## src/rtl/id_ex_stage.sv

```systemverilog
// id_ex_stage: ID/EX pipeline register with load-use bubble, stall data refresh and EX/MEM, MEM/WB operand forwarding
//   clk, rst                     : clock, asynchronous active-high reset
//   id_*                         : decoded instruction fields from ID
//   stall, flush                 : hold stage / kill stage
//   exm_*, mwb_*                 : writeback ports of EX/MEM and MEM/WB used as forwarding sources
//   ex_*, alu_a, alu_b, load_use : registered EX fields, forwarded ALU operands, ID hold request
module id_ex_stage #(
  parameter int DATA_W = 32,
  parameter int RA_W = 5
) (
  input  logic              clk,
  input  logic              rst,
  input  logic              id_valid,
  input  logic [4:0]        id_aluop,
  input  logic [RA_W-1:0]   id_rs1,
  input  logic [RA_W-1:0]   id_rs2,
  input  logic [RA_W-1:0]   id_rd,
  input  logic [DATA_W-1:0] id_rs1_data,
  input  logic [DATA_W-1:0] id_rs2_data,
  input  logic [DATA_W-1:0] id_imm,
  input  logic [DATA_W-1:0] id_pc,
  input  logic              id_asel_pc,
  input  logic              id_bsel_imm,
  input  logic              id_regwrite,
  input  logic              id_memread,
  input  logic              id_memwrite,
  input  logic              stall,
  input  logic              flush,
  input  logic              exm_regwrite,
  input  logic [RA_W-1:0]   exm_rd,
  input  logic [DATA_W-1:0] exm_result,
  input  logic              mwb_regwrite,
  input  logic [RA_W-1:0]   mwb_rd,
  input  logic [DATA_W-1:0] mwb_wdata,
  output logic              ex_valid,
  output logic [4:0]        ex_aluop,
  output logic [DATA_W-1:0] alu_a,
  output logic [DATA_W-1:0] alu_b,
  output logic [RA_W-1:0]   ex_rd,
  output logic              ex_regwrite,
  output logic              ex_memread,
  output logic              ex_memwrite,
  output logic [DATA_W-1:0] ex_store_data,
  output logic              load_use
);
  typedef struct packed {
    logic              valid;
    logic [4:0]        aluop;
    logic [RA_W-1:0]   rs1;
    logic [RA_W-1:0]   rs2;
    logic [RA_W-1:0]   rd;
    logic [DATA_W-1:0] rs1_data;
    logic [DATA_W-1:0] rs2_data;
    logic [DATA_W-1:0] imm;
    logic [DATA_W-1:0] pc;
    logic              asel_pc;
    logic              bsel_imm;
    logic              regwrite;
    logic              memread;
    logic              memwrite;
  } ex_t;
  ex_t q, d, id_pkt, hold;
  logic [DATA_W-1:0] fwd_a, fwd_b;
  // x0 is never a forwarding source; EX/MEM is younger so it wins over MEM/WB
  always_comb begin
    fwd_a = (exm_regwrite && |exm_rd && exm_rd == q.rs1) ? exm_result :
            (mwb_regwrite && |mwb_rd && mwb_rd == q.rs1) ? mwb_wdata : q.rs1_data;
    fwd_b = (exm_regwrite && |exm_rd && exm_rd == q.rs2) ? exm_result :
            (mwb_regwrite && |mwb_rd && mwb_rd == q.rs2) ? mwb_wdata : q.rs2_data;
  end
  assign load_use = q.valid && q.memread && id_valid && |q.rd && (q.rd == id_rs1 || q.rd == id_rs2);
  always_comb begin
    id_pkt = '{valid: id_valid, aluop: id_aluop, rs1: id_rs1, rs2: id_rs2, rd: id_rd,
               rs1_data: id_rs1_data, rs2_data: id_rs2_data, imm: id_imm, pc: id_pc,
               asel_pc: id_asel_pc, bsel_imm: id_bsel_imm, regwrite: id_regwrite,
               memread: id_memread, memwrite: id_memwrite};
    // a stalled stage captures forwarded operands so a writeback retiring mid-stall is kept
    hold = q;
    hold.rs1_data = fwd_a;
    hold.rs2_data = fwd_b;
    d = (flush || load_use) ? '0 : stall ? hold : id_valid ? id_pkt : '0;
  end
  always_ff @(posedge clk or posedge rst)
    if (rst) q <= '0;
    else q <= d;
  assign ex_valid = q.valid;
  assign ex_aluop = q.aluop;
  assign ex_rd = q.rd;
  assign ex_regwrite = q.regwrite;
  assign ex_memread = q.memread;
  assign ex_memwrite = q.memwrite;
  assign alu_a = q.asel_pc ? q.pc : fwd_a;
  assign alu_b = q.bsel_imm ? q.imm : fwd_b;
  assign ex_store_data = fwd_b;
endmodule

```

## config.mk

```make
export PLATFORM = ihp-sg13g2
export DESIGN_NAME = id_ex_stage
export DESIGN_NICKNAME = d
export VERILOG_FILES = /design/src/rtl/id_ex_stage.sv
export SDC_FILE = /design/constraint.sdc
export NUM_CORES = 1
export LEC_CHECK = 0
export ABC_CLOCK_PERIOD_IN_PS = 5400
export BUFFER_PORTS_ARGS = -buffer_cell sg13g2_buf_2
export CAP_MARGIN = 25
export CORE_ASPECT_RATIO = 0.5
export CORE_MARGIN = 24
export CORE_UTILIZATION = 40
export CTS_CLUSTER_SIZE = 6
export DETAILED_ROUTE_END_ITERATION = 8
export GPL_ROUTABILITY_DRIVEN = 1
export PLACE_DENSITY_LB_ADDON = 0.08
export REMOVE_ABC_BUFFERS = 1
export SLEW_MARGIN = 20
export SYNTH_ARGS = -nofsm -noshare
export SYNTH_HDL_FRONTEND = slang
export SYNTH_SLANG_ARGS = --single-unit
```

## constraint.sdc

```tcl
create_clock -name clk -period 5.4 [get_ports clk]
set_input_delay 0.54 -clock clk [delete_from_list [all_inputs] [get_ports clk]]
set_output_delay 0.54 -clock clk [all_outputs]
set_load 0.02 [all_outputs]
```

## ihp-sg13g2_excerpts/config.mk

```make
# From ihp-sg13g2/config.mk (excerpt)
# A value set with ?= is a default, which the design's own settings replace.
export DONT_USE_CELLS += \
sg13g2_lgcp_1 \
sg13g2_sighold \
sg13g2_slgcp_1 \
sg13g2_dfrbp_2
export MIN_ROUTING_LAYER    ?= Metal2
export MAX_ROUTING_LAYER    ?= Metal5
```

## ihp-sg13g2_excerpts/tech.lef

```lef
# From ihp-sg13g2/lef/sg13g2_tech.lef (excerpt)
LAYER Metal1
  TYPE ROUTING ;
  DIRECTION HORIZONTAL ;
  PITCH 0.42 ;
  WIDTH 0.16 ;
END Metal1
LAYER Metal2
  TYPE ROUTING ;
  DIRECTION VERTICAL ;
  PITCH 0.48 ;
  WIDTH 0.20 ;
END Metal2
LAYER Metal3
  TYPE ROUTING ;
  DIRECTION HORIZONTAL ;
  PITCH 0.42 ;
  WIDTH 0.20 ;
END Metal3
LAYER Metal4
  TYPE ROUTING ;
  DIRECTION VERTICAL ;
  PITCH 0.48 ;
  WIDTH 0.20 ;
END Metal4
LAYER Metal5
  TYPE ROUTING ;
  DIRECTION HORIZONTAL ;
  PITCH 0.42 ;
  WIDTH 0.20 ;
END Metal5
# From ihp-sg13g2/lef/sg13g2_stdcell.lef (excerpt)
SITE CoreSite
  CLASS CORE ;
  SIZE 0.48 BY 3.78 ;
END CoreSite
```

## ihp-sg13g2_excerpts/setRC.tcl

```tcl
# From ihp-sg13g2/setRC.tcl (excerpt)
# Resistance in kohm and capacitance in pF, per um of wire. Final timing uses extracted values instead.
set_layer_rc -layer Metal2 -resistance 2.53519E-03 -capacitance 1.69121E-04
set_layer_rc -layer Metal3 -resistance 1.54329E-03 -capacitance 1.82832E-04
set_layer_rc -layer Metal4 -resistance 6.31424E-04 -capacitance 1.66454E-04
set_layer_rc -layer Metal5 -resistance 6.84051E-04 -capacitance 8.57431E-05
set_wire_rc -signal -resistance 2.07259E-03 -capacitance 1.73072E-04
set_wire_rc -clock -resistance 2.48603E-03 -capacitance 1.44812E-04
```

## ihp-sg13g2_excerpts/cells.lib

```liberty
/* Parts of the Liberty data used for synthesis and timing (excerpt, values as in the source).
   Cells: for some kinds of gate, the type with the most instances after synthesis of run 1. It also
   covers part of the worst setup path after layout of run 1. Delay tables are given for some arcs
   of that path, cut to the rows and columns near its slews and loads. Of an arc's conditions, only
   those that set its delay on the path are kept. Other cells, attributes and tables are omitted. */
/* ihp-sg13g2/lib/sg13g2_stdcell_typ_1p20V_25C.lib */
library (sg13g2_stdcell_typ_1p20V_25C) {
  delay_model : table_lookup;
  capacitive_load_unit (1,pf);
  leakage_power_unit : "1pW";
  time_unit : "1ns";
  voltage_unit : "1V";
  input_threshold_pct_fall : 50;
  input_threshold_pct_rise : 50;
  nom_temperature : 25;
  nom_voltage : 1.2;
  output_threshold_pct_fall : 50;
  output_threshold_pct_rise : 50;
  slew_lower_threshold_pct_fall : 20;
  slew_lower_threshold_pct_rise : 20;
  slew_upper_threshold_pct_fall : 80;
  slew_upper_threshold_pct_rise : 80;
  operating_conditions (sg13g2_stdcell_typ_1p20V_25C) {
    process : 1;
    temperature : 25;
    voltage : 1.2;
  }
  lu_table_template (TIMING_DELAY_7x7ds1) {
    variable_1 : input_net_transition;
    variable_2 : total_output_net_capacitance;
  }
  cell (sg13g2_a21o_1) {
    area : 12.7008;
    cell_leakage_power : 158.296;
    pin (X) {
      direction : "output";
      function : "((A1*A2)+B1)";
    }
    pin (A1) {
      direction : "input";
      capacitance : 0.00271758;
    }
    pin (A2) {
      direction : "input";
      capacitance : 0.00280734;
    }
    pin (B1) {
      direction : "input";
      capacitance : 0.00263163;
    }
  }
  cell (sg13g2_a22oi_1) {
    area : 10.8486;
    pin (Y) {
      direction : "output";
      function : "!((A1*A2)+(B1*B2))";
      timing () {
        related_pin : "B2";
        timing_sense : negative_unate;
        timing_type : combinational;
        when : "(A1 * !A2)";
        cell_rise (TIMING_DELAY_7x7ds1) {
          index_1 ("0.0186, 0.0966, 0.174");
          index_2 ("0.001, 0.0234");
          values ( \
            "0.0488768, 0.181292", \
            "0.0767183, 0.216653", \
            "0.0944001, 0.250369" \
          );
        }
      }
    }
    pin (A1) {
      direction : "input";
      capacitance : 0.00310361;
    }
    pin (A2) {
      direction : "input";
      capacitance : 0.00309569;
    }
    pin (B1) {
      direction : "input";
      capacitance : 0.00303787;
    }
    pin (B2) {
      direction : "input";
      capacitance : 0.00301539;
    }
  }
  cell (sg13g2_dfrbpq_1) {
    area : 48.9888;
    cell_leakage_power : 510.516;
    pin (Q) {
      direction : "output";
      function : "IQ";
    }
    pin (CLK) {
      direction : "input";
      capacitance : 0.00276968;
    }
    pin (D) {
      direction : "input";
      capacitance : 0.00141962;
    }
    pin (RESET_B) {
      direction : "input";
      capacitance : 0.00508666;
    }
    ff (IQ,IQN) {
      clear : "RESET_B'";
      clocked_on : "CLK";
      next_state : "D";
    }
  }
  cell (sg13g2_inv_1) {
    area : 5.4432;
    cell_leakage_power : 63.0032;
    pin (Y) {
      direction : "output";
      function : "!(A)";
    }
    pin (A) {
      direction : "input";
      capacitance : 0.00286745;
    }
  }
  cell (sg13g2_mux2_1) {
    area : 18.144;
    cell_leakage_power : 246.339;
    pin (X) {
      direction : "output";
      function : "(!S*A0)+(S*A1)";
      timing () {
        related_pin : "A0";
        timing_sense : positive_unate;
        timing_type : combinational;
        cell_rise (TIMING_DELAY_7x7ds1) {
          index_1 ("0.0186, 0.0966, 0.174");
          index_2 ("0.001, 0.0234, 0.039");
          values ( \
            "0.0777625, 0.147273, 0.190965", \
            "0.112718, 0.182556, 0.226343", \
            "0.136505, 0.207222, 0.25115" \
          );
        }
      }
    }
    pin (A0) {
      direction : "input";
      capacitance : 0.00278055;
    }
    pin (A1) {
      direction : "input";
      capacitance : 0.00288461;
    }
    pin (S) {
      direction : "input";
      capacitance : 0.00505031;
    }
  }
  cell (sg13g2_nor2_1) {
    area : 7.2576;
    cell_leakage_power : 82.9235;
    pin (Y) {
      direction : "output";
      function : "!(A+B)";
    }
    pin (A) {
      direction : "input";
      capacitance : 0.00304068;
    }
    pin (B) {
      direction : "input";
      capacitance : 0.00291906;
    }
  }
  cell (sg13g2_o21ai_1) {
    area : 9.072;
    pin (Y) {
      direction : "output";
      function : "!((A1+A2)*B1)";
      timing () {
        related_pin : "A2";
        timing_sense : negative_unate;
        timing_type : combinational;
        cell_fall (TIMING_DELAY_7x7ds1) {
          index_1 ("0.0186, 0.0966");
          index_2 ("0.001, 0.0234, 0.039");
          values ( \
            "0.0393224, 0.133673, 0.19786", \
            "0.0625656, 0.168741, 0.233757" \
          );
        }
      }
    }
    pin (A1) {
      direction : "input";
      capacitance : 0.00337155;
    }
    pin (A2) {
      direction : "input";
      capacitance : 0.0033406;
    }
    pin (B1) {
      direction : "input";
      capacitance : 0.00320963;
    }
  }
  cell (sg13g2_or4_1) {
    area : 14.5152;
    pin (X) {
      direction : "output";
      function : "(A+B+C+D)";
      timing () {
        related_pin : "B";
        timing_sense : positive_unate;
        timing_type : combinational;
        cell_rise (TIMING_DELAY_7x7ds1) {
          index_1 ("0.0186, 0.0966, 0.174");
          index_2 ("0.001, 0.0234");
          values ( \
            "0.0667696, 0.135036", \
            "0.108124, 0.176745", \
            "0.13646, 0.206272" \
          );
        }
      }
    }
    pin (A) {
      direction : "input";
      capacitance : 0.00258785;
    }
    pin (B) {
      direction : "input";
      capacitance : 0.00249715;
    }
    pin (C) {
      direction : "input";
      capacitance : 0.00246439;
    }
    pin (D) {
      direction : "input";
      capacitance : 0.00238229;
    }
  }
}
```

Cells and area after synthesis of run 1, for the excerpt's cell types
- cells by type (library cell ; count ; area (µm²)):
    inv_1 ; 189 ; 1028.8
    dfrbpq_1 ; 154 ; 7544.3
    nor2_1 ; 154 ; 1117.7
    a21o_1 ; 151 ; 1917.8
    mux2_1 ; 95 ; 1723.7
    a22oi_1 ; 32 ; 347.2
    o21ai_1 ; 8 ; 72.6
    or4_1 ; 2 ; 29.0
    other types (22) ; 259 ; 3140.7
    all cells ; 1044 ; 16921.7

Slew, load and delay along the final worst setup path of run 1
With extracted wires. A load is pins plus wire; the timer also models wire resistance, so a delay can differ from the table's value at that load.
- path kind: input-to-output
- input arrival: 0.5400 ns
- arcs (library cell ; pins ; edges ; input wire delay (ns) ; slew at the input (ns) ; fanout ; load capacitance (pF) ; cell delay (ns) ; output arrival (ns)):
    buf_2 ; A to X ; rise to rise ; 0.0001 ; 0.0002 ; 3 ; 0.0233 ; 0.0811 ; 0.6211
    or4_1 ; B to X ; rise to rise ; 0.0003 ; 0.0564 ; 1 ; 0.0041 ; 0.0963 ; 0.7177
    o21ai_1 ; A2 to Y ; rise to fall ; 0.0000 ; 0.0302 ; 2 ; 0.0103 ; 0.0826 ; 0.8004
    nor4_1 ; A to Y ; fall to rise ; 0.0001 ; 0.0791 ; 8 ; 0.0383 ; 0.5781 ; 1.3785
    buf_1 ; A to X ; rise to rise ; 0.0011 ; 0.6726 ; 7 ; 0.0359 ; 0.2863 ; 1.6659
    buf_2 ; A to X ; rise to rise ; 0.0013 ; 0.1551 ; 8 ; 0.0388 ; 0.1711 ; 1.8382
    buf_1 ; A to X ; rise to rise ; 0.0009 ; 0.0902 ; 8 ; 0.0354 ; 0.1797 ; 2.0188
    a21oi_1 ; B1 to Y ; rise to fall ; 0.0002 ; 0.1498 ; 1 ; 0.0041 ; 0.0650 ; 2.0840
    a22oi_1 ; B2 to Y ; fall to rise ; 0.0000 ; 0.0646 ; 2 ; 0.0092 ; 0.1156 ; 2.1996
    mux2_1 ; A0 to X ; rise to rise ; 0.0001 ; 0.1157 ; 1 ; 0.0036 ; 0.1265 ; 2.3262
    buf_2 ; A to X ; rise to rise ; 0.0000 ; 0.0347 ; 1 ; 0.0304 ; 0.1084 ; 2.4346
- arrival time: 2.4359 ns
- data required time: 4.8600 ns
- path slack: 2.4241 ns

==> results of run 1 <==
cell families after synthesis:
kind of cell / count (synthesis)
and+or+nand+nor: 213
DFF: 154
AOI/OAI and AO/OA: 226
xor gates and xnor gates: 29
muxes: 126
buffers and inverters: 296
routing by layer:
layer   wire (microns)  vias to the layer above  part of all wire, %  global-route usage [%]
Metal4             635                        0                  1.4                   0.107
Metal5               0                        -                    0                       0
Metal3           17500                       89                   38                    12.9
Metal2           27600                     3492                   60                    24.4
Metal1               -                     4219                    -                       -
power groups by stage:
stage	sequential, mW	combinational (mW)	clock, mW
2_1_floorplan	1.64	0.169	0
3_3_place_gp	1.63	0.309	0
3_5_place_dp	1.63	0.313	0
4_1_cts	1.62	0.314	1.81
5_1_grt	1.62	0.342	1.87
6_report	1.62	0.309	1.80
critical path, delay by kind of cell:
kind	cells	cell delay (ns)
AO/OA/AOI/OAI	3	0.26
buffers and inverters	5	0.83
multiplexers	1	0.13
AND/OR/NAND/NOR	2	0.68
stage by stage:
step / setup WS [ns] / hold slack [ns] / util, % / cells
after floorplan: 0.824 / 0.291 / - / 937
after global placement: 2.45 / 0.298 / 48.1 / 1389
after detailed placement: 2.39 / 0.301 / 48.1 / 1389
after CTS: 2.39 / 0.307 / 53.6 / 1444
after global routing: 2.20 / 0.311 / 53.6 / 1444
final: 2.42 / 0.306 / 53.6 / 1444
layout make-up:
type	count	area share (%)
Inverter	189	4.72
Timing Repair Buffer	452	17.9
Multi-Input combinational cell	594	32.4
Sequential cell	154	34.6
Clock inverter	6	0.150
Clock buffer	49	10.2
layout by cell type, fill, tap and decap left out, types with 3 or more instances in the layout:
master | Yosys | routed
dfrbpq_1 | 154 | 154
nand3_1 | 3 | 3
xnor2_1 | 6 | 6
nor2_1 | 154 | 154
mux2_2 | 31 | 31
a21o_1 | 151 | 151
nand2_1 | 34 | 34
inv_1 | 189 | 195
buf_16 | 3 | 49
mux2_1 | 95 | 95
o21ai_1 | 8 | 8
nor3_1 | 4 | 4
buf_2 | 26 | 346
xor2_1 | 23 | 23
nand2b_1 | 3 | 3
buf_1 | 50 | 106
a22oi_1 | 32 | 32
a21oi_1 | 34 | 34
cell usage after synthesis:
library cell / count / area share [%]
o21ai_1: 8 / 0.43
buf_8: 15 / 2.1
nand4_1: 1 / 0.064
nor2_2: 2 / 0.13
nand2b_1: 3 / 0.16
buf_1: 50 / 2.1
mux2_1: 95 / 10
mux2_2: 31 / 3.7
and2_1: 1 / 0.054
inv_1: 189 / 6.1
a22oi_1: 32 / 2.1
nor3_1: 4 / 0.21
nand3_1: 3 / 0.16
and3_1: 1 / 0.075
buf_16: 3 / 0.80
a221oi_1: 1 / 0.086
buf_2: 26 / 1.4
a21oi_1: 34 / 1.8
nor4_1: 2 / 0.13
or2_1: 2 / 0.11
a21o_1: 151 / 11
nor4_2: 2 / 0.26
or4_1: 2 / 0.17
xor2_1: 23 / 2.0
buf_4: 13 / 1.1
nand3b_1: 2 / 0.15
xnor2_1: 6 / 0.51
dfrbpq_1: 154 / 45
nor2_1: 154 / 6.6
nand2_1: 34 / 1.5
path summary, 6_finish.rpt:
| path | slack (ns) | end | start | cells after the start |
|---|---|---|---|---|
| max in group asynchronous | 3.43 | hold[52] | rst | 8 |
| worst min register to register | 0.31 | hold[50] | hold[50] | 1 |
| min in group asynchronous | 0.61 | q[129] | rst | 2 |
| worst min-delay path | 0.31 | hold[50] | hold[50] | 1 |
| worst max register to register | 3.00 | q[132] | ex_rd[1] | 12 |
| worst max-delay path | 2.42 | alu_a[25] | exm_rd[0] | 11 |
sequential cells by signal, summed over array words and instances, names as in the netlist:
register	cells
hold	76
q	64
ex_valid	1
ex_rd	5
ex_regwrite	1
ex_memread	1
ex_aluop	5
ex_memwrite	1
==> run metrics, run 1 <==
initial antenna violation count 0; tapcells inserted 0; Tcrit/Tclk final between 50% and 60%; Setup CP Type in -> out; antenna-violating nets left 0; drt pass-1 iters 5; setup violators final 0; Post-CTS Hold Buffers 0; Horiz. Die Dim approximately 340 microns; hpwl dp 38.0 mm; Layout Nets 1674; post-synthesis sequential area ratio 44.6%; vias in the first global route 8604; CTS Buf Count 49; pins over their fanout limit 1; Clk pin slew, worst setup/hold paths 0.02 ns; overall routing resource usage 9.00%; Overflow after GRT 0; setup TNS 0 ns; Pint 3.07 mW; Critical-path top delay cell nor4_1; Multi-input gate area between 7000 and 8000 sq um; Net Sw Frac ~18%; post-synthesis mux area share 13.8%; Design Area, Final 21800 sq um; Max-Cap Viols 0; synthesized instance count 1044; status finished, violations left; peak supply drop 0.00210 V; largest net degree at the start of global routing 17; CTS Sinks approximately 150; Cell Pwr Density 171 nW/um^2; Leakage between 1000 and 1500 nW; Post-CTS Resized 0; IO Port Bufs approximately 340; total number of vias 7800; row count 37; Worst-Margin Slew 0.673 ns; Setup Skew 0.00534 ns; Total Power 3.72 mW; RSZ-0062 raised after global routing no; Sequential Area 7540 sq um; fillers 2323; Simple-Gate Fraction of Synth Area under 10%; final hold vios 0; Die Ht 193 microns; deepest clock path buffer count 3; Tmin final 2.98 ns; worst skew pair latency 0.29 ns; NetSw 655 uW; crit start category primary input; Yosys warning total 1; Die Area about 66000 sq um; H-Tree Depth 5; CTS tree built; failing checks fanout limit; Synth cell types 30; largest family of logic cells by synthesized area compound AO/OA/AOI/OAI gates; complex-gate fraction of the synthesized area between 15 and 20%; clock share of power 48.2%; max frequency ~0.34 GHz; core area 40700 sq um; Flop pwr share between 40% and 50%; Avg Synthesized Cell Area approximately 16 sq um; fin. max-slew vios 0; CP Capture Type primary output; xor/xnor share of the synthesized area 2.49%; final WL approximately 46 mm; first-pass GRT wire length approximately 67 mm; placed instance area 19600 sq um; WP data required 4.86 ns; postcts setup bufs 0; Comb power frac approximately 8.3%; Slowest Stage Delay on Critical Path just under 0.6 ns; routability congestion estimate from global placement 0.581; Iter 0 DRT Violations 378; Critical Path AT 2.44 ns; CP max FO 8; synthesized cell area 16900 sq um; layout cell share with drive strength beyond 1 29.8%; Most common cell on crit path buf_2; DRC errors left 0; num ports 345; Tightest Hold Check Type reg -> reg; Layout area overhead 28.9%; Worst slew margin 73.2%; per-cell routed wire length 31.7 microns; vias per cell ~5.4; Initial Utilization 41.6%; worst path cell trace buf_2 -> or4_1 -> o21ai_1 -> nor4_1 -> buf_1 -> buf_2 -> buf_1 -> a21oi_1 -> a22oi_1 -> mux2_1 -> buf_2; Root Driver buf_16; ant diodes 0; synthesized flop and latch total 154
No activity file was read; power rests on OpenSTA's default activity.
==> run 2, diff against run 1 <==
--- a/config.mk
+++ b/config.mk
@@ -5,7 +5,7 @@
 export SDC_FILE = /design/constraint.sdc
 export NUM_CORES = 1
 export LEC_CHECK = 0
-export ABC_CLOCK_PERIOD_IN_PS = 5400
+export ABC_CLOCK_PERIOD_IN_PS = 3000
 export BUFFER_PORTS_ARGS = -buffer_cell sg13g2_buf_2
 export CAP_MARGIN = 25
 export CORE_ASPECT_RATIO = 0.5
==> constraint.sdc (replaced) <==
create_clock -name clk -period 3 [get_ports clk]
set_input_delay 0.3 -clock clk [delete_from_list [all_inputs] [get_ports clk]]
set_output_delay 0.3 -clock clk [all_outputs]
set_load 0.02 [all_outputs]
==> run metrics, run 2 (synthesis results as in run 1) <==
Comb power frac 8.3%; total number of vias 7839; deepest clock path buffer count 3; Post-CTS Resized 0; Critical-path top delay cell and2_1; Worst slew margin a little over four fifths; initial antenna violation count 0; Max-Cap Viols 0; layout cell share with drive strength beyond 1 between 20% and 30%; num ports about 350; clock share of power 48.2%; ant diodes 0; hpwl dp 38.2 mm; Setup Skew 0.00926 ns; crit path to alu_b[31]; reg2reg start hold[139]; Slowest Stage Delay on Critical Path ~0.28 ns; fin. max-slew vios 0; routability congestion estimate from global placement 0.589; Flop pwr share 43.5%; vias per cell 5.39; IO Port Bufs 344; peak supply drop 0.00362 V; RSZ-0062 raised after global routing no; setup violators final 0; postcts setup bufs 0; Worst-Margin Slew 0.405 ns; largest net degree at the start of global routing 17; Total Power 6.70 mW; DRC errors left 0; worst hold slack 0.206 ns; flip-flop count of the largest register after layout 76; Tightest Hold Check Type in -> reg; Layout area overhead 29.4%; max frequency 0.406 GHz; status finished, violations left; Die Ht 193 microns; placed instance area 19700 sq um; core area between 40000 and 50000 sq um; Setup CP Type reg -> out; Horiz. Die Dim approximately 340 microns; worst path cell trace xor2_1 -> nor4_2 -> and2_1 -> buf_1 -> buf_1 -> mux2_2 -> mux2_1 -> mux2_1 -> buf_2; Clk pin slew, worst setup/hold paths about 0.020 ns; final worst-path setup slack around 0.54 ns; vias in the first global route 8555; Initial Utilization approximately two fifths; Net Sw Frac between 15 and 20%; CTS Buf Count 49; pins over their fanout limit 1; RR Endpoint q[100]; Critical Path AT 2.16 ns; most common cell after layout, fill and taps aside buf_2; first-pass GRT wire length 66.6 mm; crit start category flip-flop; setup TNS 0 ns; final hold vios 0; Iter 0 DRT Violations about 390; Tmin final around 2.5 ns; tapcells inserted 0; most frequent cells in the layout buf_2 (350), inv_1 (195), nor2_1 (154), dfrbpq_1 (154), a21o_1 (151); overall routing resource usage 8.99%; drt pass-1 iters 4; CP max FO 8; antenna-violating nets left 0; Pint 5.52 mW; failing checks fanout limit; Leakage approximately 1300 nW; Setup Slack @ Placement 0.655 ns; WP data required 2.70 ns; final WL 45.8 mm; Root Driver buf_16; H-Tree Depth 5; CTS tree built; row count 37; WHS Path Cells 3; Cell Pwr Density 306 nW/um^2; Reg2Reg Depth 8; Layout Nets ~1700; Overflow after GRT 0; Die Area approximately 66000 sq um; CP Capture Type primary output; Design Area, Final ~22000 sq um; Post-CTS Hold Buffers 0; Tcrit/Tclk final 82.0%; NetSw 1.18 mW; CTS Sinks roughly 150; per-cell routed wire length 31.5 microns; Reg2Reg Setup Slack 1.11 ns; worst skew pair latency a little under 0.3 ns; Setup crit start hold[139]
==> run 2: through the flow <==
step | util, % | std cells
floorplan | - | 937
global placement | 48.3 | 1399
detailed placement | 48.3 | 1399
CTS | 53.8 | 1454
global route | 53.8 | 1454
finish | 53.8 | 1454
==> run 2: area by class of cell <==
| cell class | instances | area (sq um) |
|---|---|---|
| Clock inverter | 6 | 32.7 |
| Sequential cell | 154 | 7540 |
| Clock buffer | 49 | 2220 |
| Multi-Input combinational cell | 594 | 7070 |
| Inverter | 189 | 1030 |
| Fill cell | 2336 | 18800 |
| Timing Repair Buffer | 462 | 4000 |
==> run 2: power groups by stage <==
| stage | clock network (mW) | logic (mW) | registers, mW |
|---|---|---|---|
| 3_5_place_dp | 0 | 0.565 | 2.93 |
| 5_1_grt | 3.35 | 0.614 | 2.92 |
| 6_report | 3.23 | 0.559 | 2.91 |
| 2_1_floorplan | 0 | 0.304 | 2.95 |
| 4_1_cts | 3.25 | 0.568 | 2.91 |
| 3_3_place_gp | 0 | 0.558 | 2.93 |
==> run 2: per-layer routing <==
layer | global-route usage (%) | vias to the layer above | wire length [microns] | part of all wire (%)
Metal3 | 12.7 | 95 | 17500 | 38
Metal4 | 0.140 | 0 | 601 | 1.3
Metal2 | 24.6 | 3500 | 27700 | 60
Metal5 | 0 | - | 0 | 0
Metal1 | - | 4244 | - | -
==> run 2: worst max-delay path: cells and delay by family (launching register included) <==
kind	cells	cell delay, ns
buffers and inverters	3	0.54
AND/OR/NAND/NOR	2	0.46
flip-flops	1	0.21
XOR/XNOR	1	0.14
multiplexers	3	0.50
==> run 2: how the worst min path moves through the flow <==
stage                                from     endpoint  slack (ns)
after floorplan                  hold[10]     hold[10]        0.29
after global placement        ex_regwrite  ex_regwrite        0.30
after detailed placement         hold[68]     hold[68]        0.30
after CTS                 id_rs1_data[21]       q[122]        0.17
after global routing      id_rs1_data[21]       q[122]        0.17
final                     id_rs1_data[21]       q[122]        0.21
==> run 3, diff against run 2 <==
--- a/config.mk
+++ b/config.mk
@@ -5,7 +5,7 @@
 export SDC_FILE = /design/constraint.sdc
 export NUM_CORES = 1
 export LEC_CHECK = 0
-export ABC_CLOCK_PERIOD_IN_PS = 3000
+export ABC_CLOCK_PERIOD_IN_PS = 2400
 export BUFFER_PORTS_ARGS = -buffer_cell sg13g2_buf_2
 export CAP_MARGIN = 25
 export CORE_ASPECT_RATIO = 0.5
==> constraint.sdc (replaced) <==
create_clock -name clk -period 2.4 [get_ports clk]
set_input_delay 0.24 -clock clk [delete_from_list [all_inputs] [get_ports clk]]
set_output_delay 0.24 -clock clk [all_outputs]
set_load 0.02 [all_outputs]
==> run metrics, run 3 (synthesis results as in run 1) <==
status finished, violations left; failing checks fanout limit; Iter 0 DRT Violations 320; CP max FO 8; flip-flop count of the largest register after layout 76; Root Driver buf_16; setup violators final 0; total number of vias 7810; Worst-Margin Slew 0.342 ns; pins over their fanout limit 1; per-cell routed wire length 31.4 microns; Tmin final 2.15 ns; DR top layer Metal5; largest net degree at the start of global routing 17; fillers about 2300; vias per cell between 5 and 6; Horiz. Die Dim 339 microns; CP Capture Type primary output; max frequency 0.466 GHz; tapcells inserted 0; Max-Cap Viols 0; Tcrit/Tclk final 89.4%; worst skew pair latency just under 0.3 ns; final WL between 40 and 50 mm; H-Tree Depth 5; Worst slew margin ~86%; IO Port Bufs 344; Setup CP Type reg -> out; routability congestion estimate from global placement 0.580; Die Area 65600 sq um; first-pass GRT wire length 66.5 mm; DRC errors left 0; CTS Buf Count 49; wire length on Metal4 707 microns; Tightest Hold Check Type in -> reg; Setup Skew 0.00753 ns; most common cell after layout, fill and taps aside buf_2; drt pass-1 iters 5; Clk pin slew, worst setup/hold paths 0.02 ns; Overflow after GRT 0; layout cell share with drive strength beyond 1 30.8%; Metal2 wire length approximately 27 mm; CTS tree built; RSZ-0062 raised after global routing no; Layout Nets 1687; peak supply drop 0.00783 V; ant diodes 0; crit start category flip-flop; Leakage 1320 nW; core area between 40000 and 50000 sq um; deepest clock path buffer count 3; Cell Pwr Density 380 nW/um^2; num ports 345; final hold vios 0; row count 37; hpwl dp 38.3 mm; CTS Sinks 154; initial antenna violation count 0; vias in the first global route 8632; most frequent cells in the layout buf_2 (356), inv_1 (195), nor2_1 (154), dfrbpq_1 (154), a21o_1 (151); Critical Path AT 1.91 ns; antenna-violating nets left 0; Metal3 routed WL 17.7 mm; Die Ht 193 microns; Initial Utilization 41.6%; overall routing resource usage under 10%; setup TNS 0 ns; final core utilization 54.1%; Layout area overhead 30.1%; fin. max-slew vios 0; WP data required 2.16 ns
## run 3: final cells by class
cell class              instances  area [sq um]  share of cell area, %
clock inverters                 6          32.7                  0.148
inverters                     189          1030                   4.67
clock buffers                  49          2220                   10.1
multi-input cells             594          7070                   32.1
repair buffers                465          4110                   18.7
flip-flops and latches        154          7540                   34.3
## run 3: worst paths after layout
kind	depth (start not counted)	endpoint	start	slack [ns]
worst min-delay path	3	q[122]	id_rs1_data[21]	0.14
min in group asynchronous	2	q[122]	rst	0.30
worst max register to register	9	q[124]	ex_rd[1]	0.62
worst max-delay path	9	alu_a[18]	hold[143]	0.25
worst min register to register	1	ex_memwrite	ex_memwrite	0.30
max in group asynchronous	5	hold[141]	rst	1.38
## run 3: worst max-delay path: stages, from the launching register on
cell,delay [ns]
dfrbpq_1,0.21
xor2_1,0.12
nor3_1,0.16
and3_1,0.24
buf_1,0.19
buf_1,0.23
a21oi_1,0.11
a22oi_1,0.12
mux2_1,0.13
buf_2,0.11
## run 3: where the power goes
part	switching [mW]	internal, mW
Sequential	0.0325	3.61
Clock	1.06	2.96
Combinational	0.364	0.337
Total	1.45	6.91
## run 3: stage by stage
step	total power [mW]	hold WS, ns	worst slack (ns)	instance area (sq um)	instances
after floorplan	4.07	0.291	-1.90	15600	937
after global placement	4.36	0.298	0.369	19800	1402
after detailed placement	4.37	0.302	0.334	19800	1402
after CTS	8.41	0.109	0.0846	22000	1457
after global routing	8.60	0.0974	0.00226	22000	1457
final	8.36	0.142	0.254	22000	1457
## run 3: per-layer routing
metal	track usage, %	vias up
Metal3	12.9	89
Metal4	0.120	2
Metal1	-	4250
Metal2	24.3	3469
Metal5	0	-
## run 3: what timing repair did
item | in CTS | in global routing
setup buffers | 0 | 0
resized for setup | 0 | 1
setup endpoints to repair | 0 | 7
hold buffers | 0 | 0
